<file path="src/rtl/ft232h_pkg.sv">
// Shared types and constants for the FT232H transmit packetizer.
package ft232h_pkg;

    typedef enum logic [2:0] {
        StFill,
        StSync,
        StSeq,
        StLen,
        StPayload,
        StCsum
    } pkt_state_t;

    localparam logic [7:0]  SYNC_BYTE_DFLT = 8'hA5;
    localparam int unsigned HDR_LEN        = 3;

    typedef struct packed {
        logic [1:0]  channel;
        logic [15:0] data;
    } sample_t;

endpackage

</file>
<file path="src/rtl/ft232h_sample_buffer.sv">
// One-packet sample store: synchronous write, combinational read, storage not reset.
module ft232h_sample_buffer
    import ft232h_pkg::*;
#(
    parameter int unsigned DEPTH  = 8,
    parameter int unsigned ADDR_W = 3
) (
    input  logic              i_clk,
    input  logic              i_we,
    input  logic [ADDR_W-1:0] i_waddr,
    input  sample_t           i_wdata,
    input  logic [ADDR_W-1:0] i_raddr,
    output sample_t           o_rdata
);

    sample_t mem_q [DEPTH];

    always_ff @(posedge i_clk) begin
        if (i_we) begin
            mem_q[i_waddr] <= i_wdata;
        end
    end

    assign o_rdata = mem_q[i_raddr];

endmodule

</file>
<file path="src/rtl/ft232h_tx_packetizer.sv">
// Buffers up to one packet of tagged samples and emits SYNC/SEQ/LEN/payload/CSUM bytes
// over a valid/ready byte port feeding the FT232H FIFO controller.
module ft232h_tx_packetizer
    import ft232h_pkg::*;
#(
    parameter int unsigned SAMPLES_PER_PKT = 8,
    parameter logic [7:0]  SYNC_BYTE       = SYNC_BYTE_DFLT
) (
    input  logic        i_clk,
    input  logic        i_ft232h_reset_n,
    input  logic [15:0] i_sample_data,
    input  logic [1:0]  i_sample_channel,
    input  logic        i_sample_valid,
    output logic        o_sample_ready,
    input  logic        i_flush,
    output logic [7:0]  o_byte_data,
    output logic        o_byte_valid,
    input  logic        i_byte_ready,
    output logic        o_busy,
    output logic        o_pkt_done
);

    localparam int unsigned AddrW = (SAMPLES_PER_PKT > 1) ? $clog2(SAMPLES_PER_PKT) : 1;

    pkt_state_t state_q, state_d;
    logic [7:0] count_q, count_d;
    logic [7:0] seq_q, seq_d;
    logic [7:0] len_q, len_d;
    logic [7:0] csum_q, csum_d;
    logic [7:0] idx_q, idx_d;
    logic [1:0] bidx_q, bidx_d;
    logic [7:0] byte_data_q, byte_data_d;
    logic       byte_valid_q, byte_valid_d;
    logic       pkt_done_q, pkt_done_d;

    logic             accept;
    logic             hs;
    logic [8:0]       count_inc;
    logic [7:0]       csum_add;
    logic [AddrW-1:0] raddr;
    sample_t          wr_sample;
    sample_t          rd_sample;

    assign accept    = i_sample_valid && (state_q == StFill);
    assign hs        = byte_valid_q && i_byte_ready;
    assign count_inc = {1'b0, count_q} + {8'd0, accept};
    assign csum_add  = csum_q + byte_data_q;
    assign wr_sample = '{channel: i_sample_channel, data: i_sample_data};
    // Look ahead to the sample whose first byte is loaded on the next handshake.
    assign raddr     = (bidx_q == 2'd2) ? AddrW'(idx_q + 8'd1) : AddrW'(idx_q);

    ft232h_sample_buffer #(
        .DEPTH  (SAMPLES_PER_PKT),
        .ADDR_W (AddrW)
    ) u_buffer (
        .i_clk   (i_clk),
        .i_we    (accept),
        .i_waddr (AddrW'(count_q)),
        .i_wdata (wr_sample),
        .i_raddr (raddr),
        .o_rdata (rd_sample)
    );

    always_comb begin
        state_d      = state_q;
        count_d      = count_q;
        seq_d        = seq_q;
        len_d        = len_q;
        csum_d       = csum_q;
        idx_d        = idx_q;
        bidx_d       = bidx_q;
        byte_data_d  = byte_data_q;
        byte_valid_d = byte_valid_q;
        pkt_done_d   = 1'b0;

        unique case (state_q)
            StFill: begin
                count_d = count_inc[7:0];
                // A sample arriving with flush is counted before the packet closes.
                if ((count_inc == 9'(SAMPLES_PER_PKT)) || (i_flush && (count_inc != 9'd0))) begin
                    state_d      = StSync;
                    len_d        = count_inc[7:0];
                    byte_data_d  = SYNC_BYTE;
                    byte_valid_d = 1'b1;
                    csum_d       = 8'd0;
                    idx_d        = 8'd0;
                    bidx_d       = 2'd0;
                end
            end
            StSync: begin
                if (hs) begin
                    state_d     = StSeq;
                    byte_data_d = seq_q;
                end
            end
            StSeq: begin
                if (hs) begin
                    state_d     = StLen;
                    csum_d      = csum_add;
                    byte_data_d = len_q;
                end
            end
            StLen: begin
                if (hs) begin
                    state_d     = StPayload;
                    csum_d      = csum_add;
                    byte_data_d = {6'd0, rd_sample.channel};
                end
            end
            StPayload: begin
                if (hs) begin
                    csum_d = csum_add;
                    if (bidx_q == 2'd2) begin
                        bidx_d = 2'd0;
                        if (idx_q == len_q - 8'd1) begin
                            state_d     = StCsum;
                            byte_data_d = csum_add;
                        end else begin
                            idx_d       = idx_q + 8'd1;
                            byte_data_d = {6'd0, rd_sample.channel};
                        end
                    end else begin
                        bidx_d      = bidx_q + 2'd1;
                        byte_data_d = (bidx_q == 2'd0) ? rd_sample.data[15:8]
                                                       : rd_sample.data[7:0];
                    end
                end
            end
            StCsum: begin
                if (hs) begin
                    state_d      = StFill;
                    byte_valid_d = 1'b0;
                    byte_data_d  = 8'd0;
                    seq_d        = seq_q + 8'd1;
                    count_d      = 8'd0;
                    csum_d       = 8'd0;
                    pkt_done_d   = 1'b1;
                end
            end
            default: state_d = StFill;
        endcase
    end

    always_ff @(posedge i_clk or negedge i_ft232h_reset_n) begin
        if (!i_ft232h_reset_n) begin
            state_q      <= StFill;
            count_q      <= 8'd0;
            seq_q        <= 8'd0;
            len_q        <= 8'd0;
            csum_q       <= 8'd0;
            idx_q        <= 8'd0;
            bidx_q       <= 2'd0;
            byte_data_q  <= 8'd0;
            byte_valid_q <= 1'b0;
            pkt_done_q   <= 1'b0;
        end else begin
            state_q      <= state_d;
            count_q      <= count_d;
            seq_q        <= seq_d;
            len_q        <= len_d;
            csum_q       <= csum_d;
            idx_q        <= idx_d;
            bidx_q       <= bidx_d;
            byte_data_q  <= byte_data_d;
            byte_valid_q <= byte_valid_d;
            pkt_done_q   <= pkt_done_d;
        end
    end

    assign o_sample_ready = (state_q == StFill);
    assign o_busy         = (state_q != StFill);
    assign o_byte_data    = byte_data_q;
    assign o_byte_valid   = byte_valid_q;
    assign o_pkt_done     = pkt_done_q;

endmodule

</file>
<file path="config.mk">
export PLATFORM = asap7
export DESIGN_NAME = ft232h_tx_packetizer
export DESIGN_NICKNAME = d
export VERILOG_FILES = /design/src/rtl/ft232h_pkg.sv /design/src/rtl/ft232h_sample_buffer.sv /design/src/rtl/ft232h_tx_packetizer.sv
export SDC_FILE = /design/constraint.sdc
export NUM_CORES = 1
export LEC_CHECK = 0
export BUFFER_PORTS_ARGS = -buffer_cell BUFx4_ASAP7_75t_R
export CAP_MARGIN = 20
export CORE_MARGIN = 0.75
export CORE_UTILIZATION = 46
export CORNER = BC
export CTS_BUF_LIST = BUFx4_ASAP7_75t_R BUFx8_ASAP7_75t_R
export DETAILED_ROUTE_END_ITERATION = 8
export SLEW_MARGIN = 20
export SYNTH_ARGS = -nofsm -noshare
export SYNTH_HDL_FRONTEND = slang
export SYNTH_SLANG_ARGS = --single-unit
</file>
<file path="constraint.sdc">
# times in ps, capacitances in fF
create_clock -name i_clk -period 920 [get_ports i_clk]
set_input_delay 184 -clock i_clk [delete_from_list [all_inputs] [get_ports i_clk]]
set_output_delay 184 -clock i_clk [all_outputs]
set_load 0.5 [all_outputs]
</file>
# Word level (Yosys, flattened, before mapping)
# Memory sizes are Yosys's and may differ from the RTL's.
# Cells that the tools add are included.
# totals
reg_bits	55
ramBits	144
inputBits	23
output_inout_bits	12
elab_cells	96
memories	1
# classes
n_addsub	6
eq_ne	18
mux	39
reduce_logical	22
# mem_list
memory	depth	word_bits	read_ports	rd_ports_with_merged_regs	write_ports	line	source
u_buffer.mem_q	8	18	1	0	1	ft232h_sample_buffer.sv:16	sample_t mem_q [DEPTH];
# op_table
op	n
$mux 8	14
$pmux 8 s6	1
$pmux 8 s2	2
$mux 3	9
$pmux 8 s3	1
$pmux 3 s6	1
$add 8x1->8 const B	2
$ne 2x2->1 const B	8
$add 8x1->9	1
$eq 9x4->1 const B	1
$reduce_bool 9->1	1
$add 8x8->8	1
$eq 8x8->1	1
$reduce_and 8->1	1
$sub 8x1->8 const B	1
$reduce_and 7->1	1
$eq 3x2->1 const B	2
$eq 3x3->1 const B	2
$mux 1	6
$mux 2	3
$reduce_and 2->1	3
$reduce_and 3->1	2
$reduce_bool 3->1	2
$reduce_bool 6->1	1
14 further kinds	18

# Logic depth before layout (Yosys ltp)
# Gate-level depths: netlist of run 1.
# depth
ltp_word	8
mapped_depth	13
mapped_depth_nobuf	13

# By module
# A second synthesis of run 1 with hierarchy kept.
# unflattened
cells_unflattened	1155
area_unflattened_um2	153.411
# by_module_without_submodules
module	n_inst	cells_per_inst	area_each_um2
ft232h_sample_buffer	1	736	95.528
ft232h_tx_packetizer	1	419	57.883

# Least setup slack after synthesis of run 1
# No wires, ideal clock.
# synth_timing
path_type	input -> register
start	input i_sample_valid
end	register byte_data_q[0] (netlist: o_byte_data[0])
setup_ps	14.7
arrival_time_ps	415.8
t_required_ps	905.3
setup_slack_ps	489.5
path_stages	11
path_buffers	3
path_cell_list	AND4x1 -> BUFx6f -> AO21x2 -> AND2x2 -> AND4x2 -> OAI21x1 -> OA211x2 -> BUFx6f -> BUFx12f -> NAND2x1 -> OA31x2
# synth_between
elab_chain_len	7
elab_cells_between_ends	8
cone_classes	add/sub (1); eq/ne (2); reduce/logical (5)
# synth_lines
element	line	source
start, declared	ft232h_tx_packetizer.sv:13	input logic i_sample_valid,
$logic_and 1x1->1 (*)	ft232h_tx_packetizer.sv:44	assign accept = i_sample_valid && (state_q == StFill);
$add 8x1->9 (*)	ft232h_tx_packetizer.sv:46	assign count_inc = {1'b0, count_q} + {8'd0, accept};
$reduce_bool 9->1	ft232h_tx_packetizer.sv:80	if ((count_inc == 9'(SAMPLES_PER_PKT)) || (i_flush && (count_inc != 9'd0))) begin
$logic_and 1x1->1	ft232h_tx_packetizer.sv:80	
$logic_or 1x1->1 (*)	ft232h_tx_packetizer.sv:80	
$ne 2x1->1 (no line) (*)	-	
$reduce_and 7->1 (no line) (*)	-	
end signal, assigned	ft232h_tx_packetizer.sv:164	byte_data_q <= byte_data_d;
end, declared	ft232h_tx_packetizer.sv:32	logic [7:0] byte_data_q, byte_data_d;
# Mark *: on every way between the ends. The rest lies on a longest branch, timed or not.
# A chain may end at the register's enable or synchronous reset.

# Worst setup path after layout of run 1
# layout_timing
start	input i_sample_valid
end	register byte_data_q[7] (netlist: o_byte_data[7])
# The elaborated chain is that of the path after synthesis.

==> run_results.csv, run 1 <==
group,metric,value,unit
status,outcome,"finished, final reports clean",
sta,max_freq,2090,MHz
sta,setup_violations,0,
grt,grt_overflow,0,
die,die-width,19.8,microns
clock_tree,cts_tree,"built",
setup_path,slowest_stage,"OA211x2",
placed_design,place_congestion,0.571,
clock_tree,clock_latency,64,ps
sta,fin_tns_setup,0,ps
setup_path,max_stage_delay,74,ps
synthesis,syn-mean-instance-area,0.134,sq um
hold_path,hold_class,"register to register",
clock_tree,hold_buffers,0,
routing,wirelength,3310,microns
clock_tree,root_buffer,"BUFx4",
finish,utilization,49.5,%
grt,grt_pass1_vias,9157,
die,die_area,394,sq um
synthesis,async_flop_share,27.6,%
pwr,leakagePower,92.6,nW
routing,dr.first_iter.drc_count,272,
clock_tree,cts_resized,0,
setup_path,path_cells,"BUFx4 > AND4x1 > AND3x1 > AO221x1 > OA21x2 > OAI21x1 > OA211x2 > AO221x1 > OA31x2",
clock_tree,htreeDepth,4,
finish,num_antenna_cells,0,
pwr,powerDensity,10800,nW/um^2
setup_path,crit_end,"o_byte_data[7]",
sta,slew_viol_final,0,
finish,nets,1214,
synthesis,synth_top_area_share,27.1,%
setup_path,worstSetupEndpointType,"register",
finish,fin_cells,1333,
setup_path,worstReg2RegEnd,"o_byte_data[4]",
sta,hold_violations,0,
pwr,power_frac_comb,46.6,%
routing,ant_nets,0,
sta,finClkSkew,5.68,ps
setup_path,arrival,532,ps
setup_path,crit_top_cell,"AO221x1",
sta,post-route-min-period,477,ps
placed_design,dp.cells,1302,
die,die_h,19.8,microns
synthesis,yosysSeqAreaShare,40.6,%
sta,period_share,51.9,%
placed_design,port_buffers,34,
setup_path,r2r_start,"bidx_q[0]",
pwr,irDropWorstVdd,2.26,mV
routing,vias,10300,
clock_tree,cts_setup_buffers,0,
routing,drt_pass1_iterations,4,
grt,grt_pass1_wl,5050,microns
synthesis,synth_most_common_cell,"AO21x1",
setup_path,crit_required,975,ps
die,coreArea,331,sq um
clock_tree,numCtsBuffers,17,
routing,m3_length,1670,microns
setup_path,worstSetupStartpoint,"i_sample_valid",
synthesis,synth_warnings,1,
synthesis,synthesis.area,155,sq um
sta,relSlewSlack,32.0,%
synthesis,syn_inst,1154,
die,io_pins,35,
setup_path,critPathKind,"input pin to register",
placed_design,hpwlAfterDp,2120,microns
setup_path,r2r_setup_slack,453,ps
routing,dr.max_layer_used,"M5",
synthesis,synthTopCellsByArea,"DFFHQNx1 (27%), DFFASRHQNx1 (13%), AO21x1 (12%)",
flow_run,drv_cap,0,
pwr,sequentialPowerShare,40.6,%
setup_path,worstPathMaxFanout,20,
routing,viasPerCell,7.73,
synthesis,ys_seq_elements,199,
die,initial_utilization,46.7,%
pwr,power.share.clock,12.9,%
synthesis,yosys.area.top_type,"DFFHQNx1",
grt,grt_use_total,10.4,%
synthesis,synth_common_cells,"AO21x1 (217), NOR2x1 (156), DFFHQNx1 (144)",
sta,rsz0062_at_grt,"false",
finish,areaGrowthSynthToFinish,5.90,%
synthesis,ys_types,39,
die,std_cell_rows,67,
routing,wl_m4,218,microns
clock_tree,cts_buffer_depth,2,
pwr,p_sw_share,36.8,%
clock_tree,clk_pin_slew_worst_paths,15,ps
sta,worst-slew-pin-transition,218,ps
sta,hold_slack,39.8,ps
routing,m2_length,1380,microns
finish,drive_above_1_share,20.3,%
routing,drc,0,
synthesis,synthFlopType,"DFFHQNx1",
pwr,p_int,1.12,mW
setup_path,start_kind,"input pin",
clock_tree,cts.sinks,199,
setup_path,reg2regPathDepth,9,
grt,grt_max_degree,56,
routing,wire_per_inst,2.48,microns
pwr,p_sw,651,uW
==> power groups by stage <==
stage / Sequential [mW] / Combinational (mW) / Clock, mW
after floorplan: 0.695 / 0.775 / 0
after global placement: 0.728 / 0.817 / 0
after detailed placement: 0.728 / 0.820 / 0
after CTS: 0.717 / 0.824 / 0.230
after global routing: 0.726 / 0.862 / 0.239
final: 0.717 / 0.823 / 0.228
==> critical path, delay by kind of cell <==
family	cells	cell delay (ps)
buffers and inverters	1	16
AO/OA/AOI/OAI	6	211
AND/OR/NAND/NOR	2	109
==> worst min path at each step <==
stage	to	from	cells past startpoint	slack, ps
detailed placement	o_byte_valid	o_byte_valid	1	40
floorplan	o_byte_valid	o_byte_valid	1	38
global placement	o_byte_valid	o_byte_valid	1	40
global route	o_byte_valid	o_byte_valid	1	42
finish	o_byte_valid	o_byte_valid	1	40
CTS	o_byte_valid	o_byte_valid	1	40
==> flip-flops by register name, indices dropped and copies added, names as in the netlist, 2 cells and up <==
signal,count
len_q,8
u_buffer.mem_q,144
csum_q,8
bidx_q,2
count_q,8
state_q,3
idx_q,8
o_byte_data,8
seq_q,8
==> layout make-up <==
class / instances / area [sq um]
fill: 1748 / 167
multi-input combinational: 805 / 82.5
sequential: 199 / 62.8
timing repair buffer: 41 / 4.08
tap: 134 / 3.91
inverter: 68 / 2.99
clock buffer: 17 / 2.90
tie: 55 / 2.41
clock inverter: 14 / 2.23
==> per-layer routing <==
layer	GRT usage, %	vias to the layer above
M2	24.8	5835
M7	0	-
M3	21.8	457
M6	0	0
M4	2.32	37
M1	-	3969
M5	1.67	0
==> placed cells by master, fill, tap and decap left out, drive strengths merged, types with 12 or more instances in the layout <==
cell type	n
BUF	58
XNOR2	19
OAI21	36
XOR2	13
AOI211	24
INV	78
OA211	31
NOR2	156
DFFHQN	144
AND4	12
OR3	30
AND3	43
DFFASRHQN	55
OA21	45
AND2	38
AO21	218
TIEHI	55
NAND2	66
==> per-stage QoR <==
stage          setup slack (ps)  area (sq um)  power, mW
6_report                    443           164       1.77
4_1_cts                     451           164       1.77
2_1_floorplan               489           157       1.47
5_1_grt                     438           164       1.83
3_3_place_gp                391           159       1.55
3_5_place_dp                388           159       1.55
==> kinds of logic after synthesis <==
logic type      synth area share [%]
compound gates                  28.0
simple gates                    21.2
flops                           40.6
buf+inv                         6.04
xor+xnor                        3.32
fa+ha+maj                      0.867
other cells                   0.0283
Power figures use the tool's default switching activity.
==> inputs of run 2 (changes only) <==
- PLACE_DENSITY: unset -> 0.67
- clock period: 920 -> 400 ps (I/O delays scaled with it)
==> run 2 against run 1 <==
- die area unchanged
- clock-buffer cell count up 2
- sequential power up 130%
- first-iteration DRC count down 7.7%
- clock skew up 0.97 ps
- worst setup slack worse by 370 ps
- hold slack worse by 5.9 ps
- critical endpoint is now o_sample_ready
- largest power group unchanged
==> run_results.csv, run 2 (synthesis results as in run 1) <==
group,metric,value,unit
status,outcome,"finished, final reports clean",
pwr,powerDensity,24800,nW/um^2
die,initial_utilization,46.7,%
clock_tree,htreeDepth,4,
setup_path,worstReg2RegEnd,"o_byte_data[0]",
routing,dr.first_iter.drc_count,251,
die,std_cell_rows,67,
sta,hold_violations,0,
grt,grt_max_degree,56,
setup_path,crit_required,320,ps
routing,wirelength,3220,microns
finish,design_area,166,sq um
routing,wire_per_inst,2.38,microns
routing,drc,0,
finish,drive_above_1_share,21.6,%
setup_path,arrival,249,ps
die,coreArea,331,sq um
grt,grt_pass1_wl,4960,microns
placed_design,place_area,161,sq um
die,io_pins,35,
placed_design,port_buffers,34,
pwr,leakagePower,95.4,nW
routing,drt_pass1_iterations,4,
finish,layout.cells.most_common,"AO21x1",
placed_design,place_congestion,0.572,
clock_tree,cts_tree,"built",
sta,worst-slew-pin-transition,147,ps
routing,ant_nets,0,
clock_tree,cts.sinks,199,
pwr,sequentialPowerShare,39.9,%
clock_tree,cts_buffer_depth,2,
finish,num_antenna_cells,0,
sta,slew_viol_final,0,
clock_tree,numCtsBuffers,17,
clock_tree,root_buffer,"BUFx4",
pwr,p_sw,1.52,mW
clock_tree,hold_buffers,0,
finish,largest_reg_flops,144,
pwr,p_int,2.60,mW
clock_tree,cts_resized,0,
grt,grt_use_total,10.1,%
routing,viasPerCell,7.75,
setup_path,worstSetupEndpointType,"primary output",
placed_design,hpwlAfterDp,2140,microns
routing,vias,10500,
pwr,power.share.clock,13.4,%
setup_path,start_kind,"register",
setup_path,worstPathMaxFanout,9,
sta,post-route-min-period,329,ps
hold_path,hold_class,"input pin to asynchronous set/reset pin",
finish,utilization,50.2,%
grt,grt_overflow,0,
pwr,irDropWorstVdd,5.18,mV
sta,finClkSkew,6.65,ps
sta,period_share,82.3,%
setup_path,worstSetupStartpoint,"state_q[1]",
clock_tree,clk_pin_slew_worst_paths,17,ps
finish,final_cell_mix,"AO21x1 (217), NOR2x1 (156), DFFHQNx1 (144)",
sta,fin_tns_setup,0,ps
sta,rsz0062_at_grt,"false",
finish,top_register,"u_buffer.mem_q",
die,die-width,19.8,microns
sta,max_freq,3040,MHz
pwr,power_frac_comb,46.8,%
setup_path,r2r_start,"idx_q[0]",
setup_path,r2r_setup_slack,76,ps
setup_path,reg2regPathDepth,9,
setup_path,critPathKind,"register to primary output",
sta,relSlewSlack,53.9,%
die,die_h,19.8,microns
flow_run,drv_cap,0,
finish,nets,1234,
die,die_area,394,sq um
finish,fill_cells,1664,
finish,areaGrowthSynthToFinish,7.43,%
sta,setup_violations,0,
grt,grt_pass1_vias,9276,
pwr,p_sw_share,36.9,%
clock_tree,cts_setup_buffers,0,
clock_tree,clock_latency,64,ps
-- run 2: worst max-delay path by stage --
stage                     endpoint  slack, ps  cells past startpoint
finish              o_sample_ready         71                      4
global route        o_sample_ready         61                      4
floorplan           o_byte_data[0]         73                     11
CTS                 o_sample_ready         70                      4
global placement    o_byte_data[7]         64                      9
detailed placement  o_byte_data[7]         61                      9
-- run 2: routing by layer --
layer / global-route usage [%] / routed length (microns) / share of wire (%)
M4: 1.96 / 228 / 7.1
M5: 1.84 / 38 / 1.2
M3: 20.6 / 1600 / 50
M6: 0 / 0 / 0
M2: 24.8 / 1350 / 42
M7: 0 / 0 / 0
-- run 2: stage by stage --
step	hold slack, ps	setup slack (ps)	instances	total power [mW]
floorplan	38.1	73.5	1208	3.38
finish	33.9	70.7	1354	4.12
detailed placement	40.1	61.3	1322	3.58
global route	31.8	61.0	1354	4.25
CTS	33.4	70.1	1354	4.11
global placement	39.6	64.4	1322	3.57
-- run 2: final cells by class --
type                       count  area (sq um)  share of cell area [%]
multi-input combinational    805          82.5                    49.6
sequential                   199          62.8                    37.8
timing repair buffer          61          5.95                    3.58
tap                          134          3.91                    2.35
clock buffer                  19          3.11                    1.87
inverter                      68          2.99                    1.80
clock inverter                13          2.54                    1.53
tie                           55          2.41                    1.45
-- run 2: worst max-delay path: stages, from the launching register on --
cell         delay (ps)
DFFASRHQNx1          67
AND2x2               31
NAND2x1              31
INVx2                26
BUFx4                27
-- run 2: power groups by stage --
stage / clock (mW) / combinational, mW / sequential (mW)
global placement: 0 / 1.90 / 1.67
detailed placement: 0 / 1.91 / 1.67
finish: 0.551 / 1.93 / 1.64
floorplan: 0 / 1.78 / 1.60
CTS: 0.555 / 1.92 / 1.64
global route: 0.575 / 2.01 / 1.66
==> inputs of run 3 (changes only) <==
- clock period: 400 -> 295 ps (I/O delays scaled with it)
==> run 3 against run 2 <==
- the flow now finishes with violations (setup timing)
- global-route usage grew 0.057 points
- critical path depth rose by 9
- flip-flop and latch count stayed put
- first-iteration DRC count increased by 16%
- clock power rose by 38%
- hold slack lost 31 ps
- clock skew shrank 1.3 ps
- utilization rose by 1.5 points
- die area stayed put
- design area is 3.0% higher
- critical path type is now register to register
==> run_results.csv, run 3 (synthesis results as in run 1) <==
group,metric,value,unit
status,outcome,"finished with violations",
status,violations,"setup timing",
sta,setup_slack,-2.86,ps
clock_tree,clk_pin_slew_worst_paths,18,ps
setup_path,crit_top_cell,"FAx1",
finish,layout.cells.most_common,"AO21x1",
finish,largest_reg_flops,144,
routing,viasPerCell,7.58,
grt,grt_max_degree,56,
clock_tree,htreeDepth,4,
pwr,leakagePower,101,nW
grt,grt_use_total,10.2,%
finish,drive_above_1_share,24.4,%
placed_design,place_congestion,0.586,
clock_tree,cts_tree,"built",
routing,dr.first_iter.drc_count,291,
routing,drt_pass1_iterations,4,
setup_path,arrival,347,ps
clock_tree,cts.sinks,199,
routing,wl_m4,248,microns
setup_path,r2r_start,"o_byte_data[1]",
finish,regArea,62.8,sq um
finish,fin_cells,1397,
finish,final_cell_mix,"AO21x1 (217), NOR2x1 (156), DFFHQNx1 (144)",
sta,rsz0062_at_grt,"true",
finish,num_antenna_cells,0,
pwr,powerDensity,33400,nW/um^2
sta,finClkSkew,5.35,ps
sta,relSlewSlack,56.1,%
placed_design,hpwlAfterDp,2230,microns
grt,grt_pass1_vias,9383,
setup_path,worstPathMaxFanout,2,
grt,grt_pass1_wl,5010,microns
placed_design,port_buffers,34,
setup_path,r2r_setup_slack,-3,ps
clock_tree,hold_buffers,0,
die,die-width,19.8,microns
sta,hold_violations,0,
routing,ant_nets,0,
die,std_cell_rows,67,
die,die_h,19.8,microns
setup_path,critPathKind,"register to register",
hold_path,hold_class,"input pin to asynchronous set/reset pin",
finish,fill_cells,1695,
finish,nets,1277,
clock_tree,clock_latency,65,ps
routing,wirelength,3240,microns
routing,vias,10600,
setup_path,slowest_stage,"DFFASRHQNx1",
setup_path,worstSetupEndpointType,"register",
setup_path,path_delay_family,"adder cells",
sta,post-route-min-period,298,ps
routing,drc,0,
setup_path,crit_cells,13,
grt,grt_overflow,0,
placed_design,pre_cts_ws,-11.3,ps
placed_design,dp.cells,1363,
finish,top_register,"u_buffer.mem_q",
finish,utilization,51.7,%
sta,hold_slack,3.24,ps
finish,areaGrowthSynthToFinish,10.6,%
setup_path,worstSetupStartpoint,"o_byte_data[1]",
die,io_pins,35,
sta,period_share,101,%
finish,multi_input_area,82.5,sq um
pwr,finalPower,5.72,mW
routing,m3_length,1610,microns
setup_path,start_kind,"register",
setup_path,path_cells,"INVx2 > FAx1 > INVx1 > FAx1 > INVx1 > FAx1 > INVx1 > FAx1 > MAJx2 > MAJx2 > XNOR2x2 > AO221x1 > OA31x2",
setup_path,crit_required,344,ps
sta,slew_viol_final,0,
routing,wire_per_inst,2.32,microns
routing,m2_length,1350,microns
clock_tree,root_buffer,"BUFx4",
setup_path,max_stage_delay,48,ps
die,die_area,394,sq um
setup_path,critical_path_buf_inv_count,4,
clock_tree,cts_buffer_depth,2,
pwr,irDropWorstVdd,7.19,mV
sta,setup_violations,1,
sta,worst-slew-pin-transition,140,ps
clock_tree,numCtsBuffers,17,
die,initial_utilization,46.7,%
die,coreArea,331,sq um
setup_path,reg2regPathDepth,13,
flow_run,drv_cap,0,
sta,max_freq,3360,MHz
[run 3: changes by cell type in the layout (fill, tap and decap cells not counted), sizes merged]
cell,before,now
CKINVDC,5,7
BUF,80,123
INV,76,74
[run 3: worst paths after layout]
path	to
setup / recovery	o_byte_data[7]
hold / removal	count_q[1]
setup reg to reg	o_byte_data[7]
hold reg to reg	o_byte_valid
max in group asynchronous	bidx_q[1]
min in group i_clk	u_buffer.mem_q[3][13]
[run 3: per-stage QoR]
| stage | instance area (sq um) | TNS (ps) |
|---|---|---|
| after floorplan | 157 | -25.9 |
| after global placement | 165 | -23.6 |
| after detailed placement | 165 | -54.6 |
| after CTS | 171 | -0.621 |
| after global routing | 171 | -18.4 |
| final | 171 | -2.86 |
[run 3: worst register-to-register path, delay by kind of cell, from the launching register on]
kind / cells / stage delay (ps)
AO/OA/AOI/OAI: 2 / 43
XOR/XNOR: 1 / 22
adder cells (fa/ha/maj): 6 / 122
buffers and inverters: 4 / 48
flip-flops: 1 / 48
[run 3: repair_timing]
action,in CTS,in global routing
resized for setup,1,0
setup buffers,0,2
setup endpoints to repair,1,2
pin swaps,0,4
[run 3: cell type report]
type | count | area share (%)
Multi-Input combinational cell | 805 | 48.2
Sequential cell | 199 | 36.7
Timing Repair Buffer | 104 | 6.05
Tap cell | 134 | 2.28
Clock buffer | 19 | 1.90
Inverter | 68 | 1.75
Clock inverter | 13 | 1.71
Tie cell | 55 | 1.40
[run 3: routing by layer]
metal / vias to the layer above / part of all wire [%] / GRT usage (%)
M1: 4096 / - / -
M2: 5907 / 41 / 24.7
M3: 535 / 49 / 20.6
M4: 41 / 7.6 / 2.51
M5: 2 / 1.3 / 1.72
M6: 2 / 0 / 0
M7: - / 0.031 / 0
[run 3: power by group]
part	internal (mW)	switching [mW]	total [mW]
logic	1.52	1.25	2.77
registers	1.79	0.396	2.18
clock network	0.329	0.434	0.763
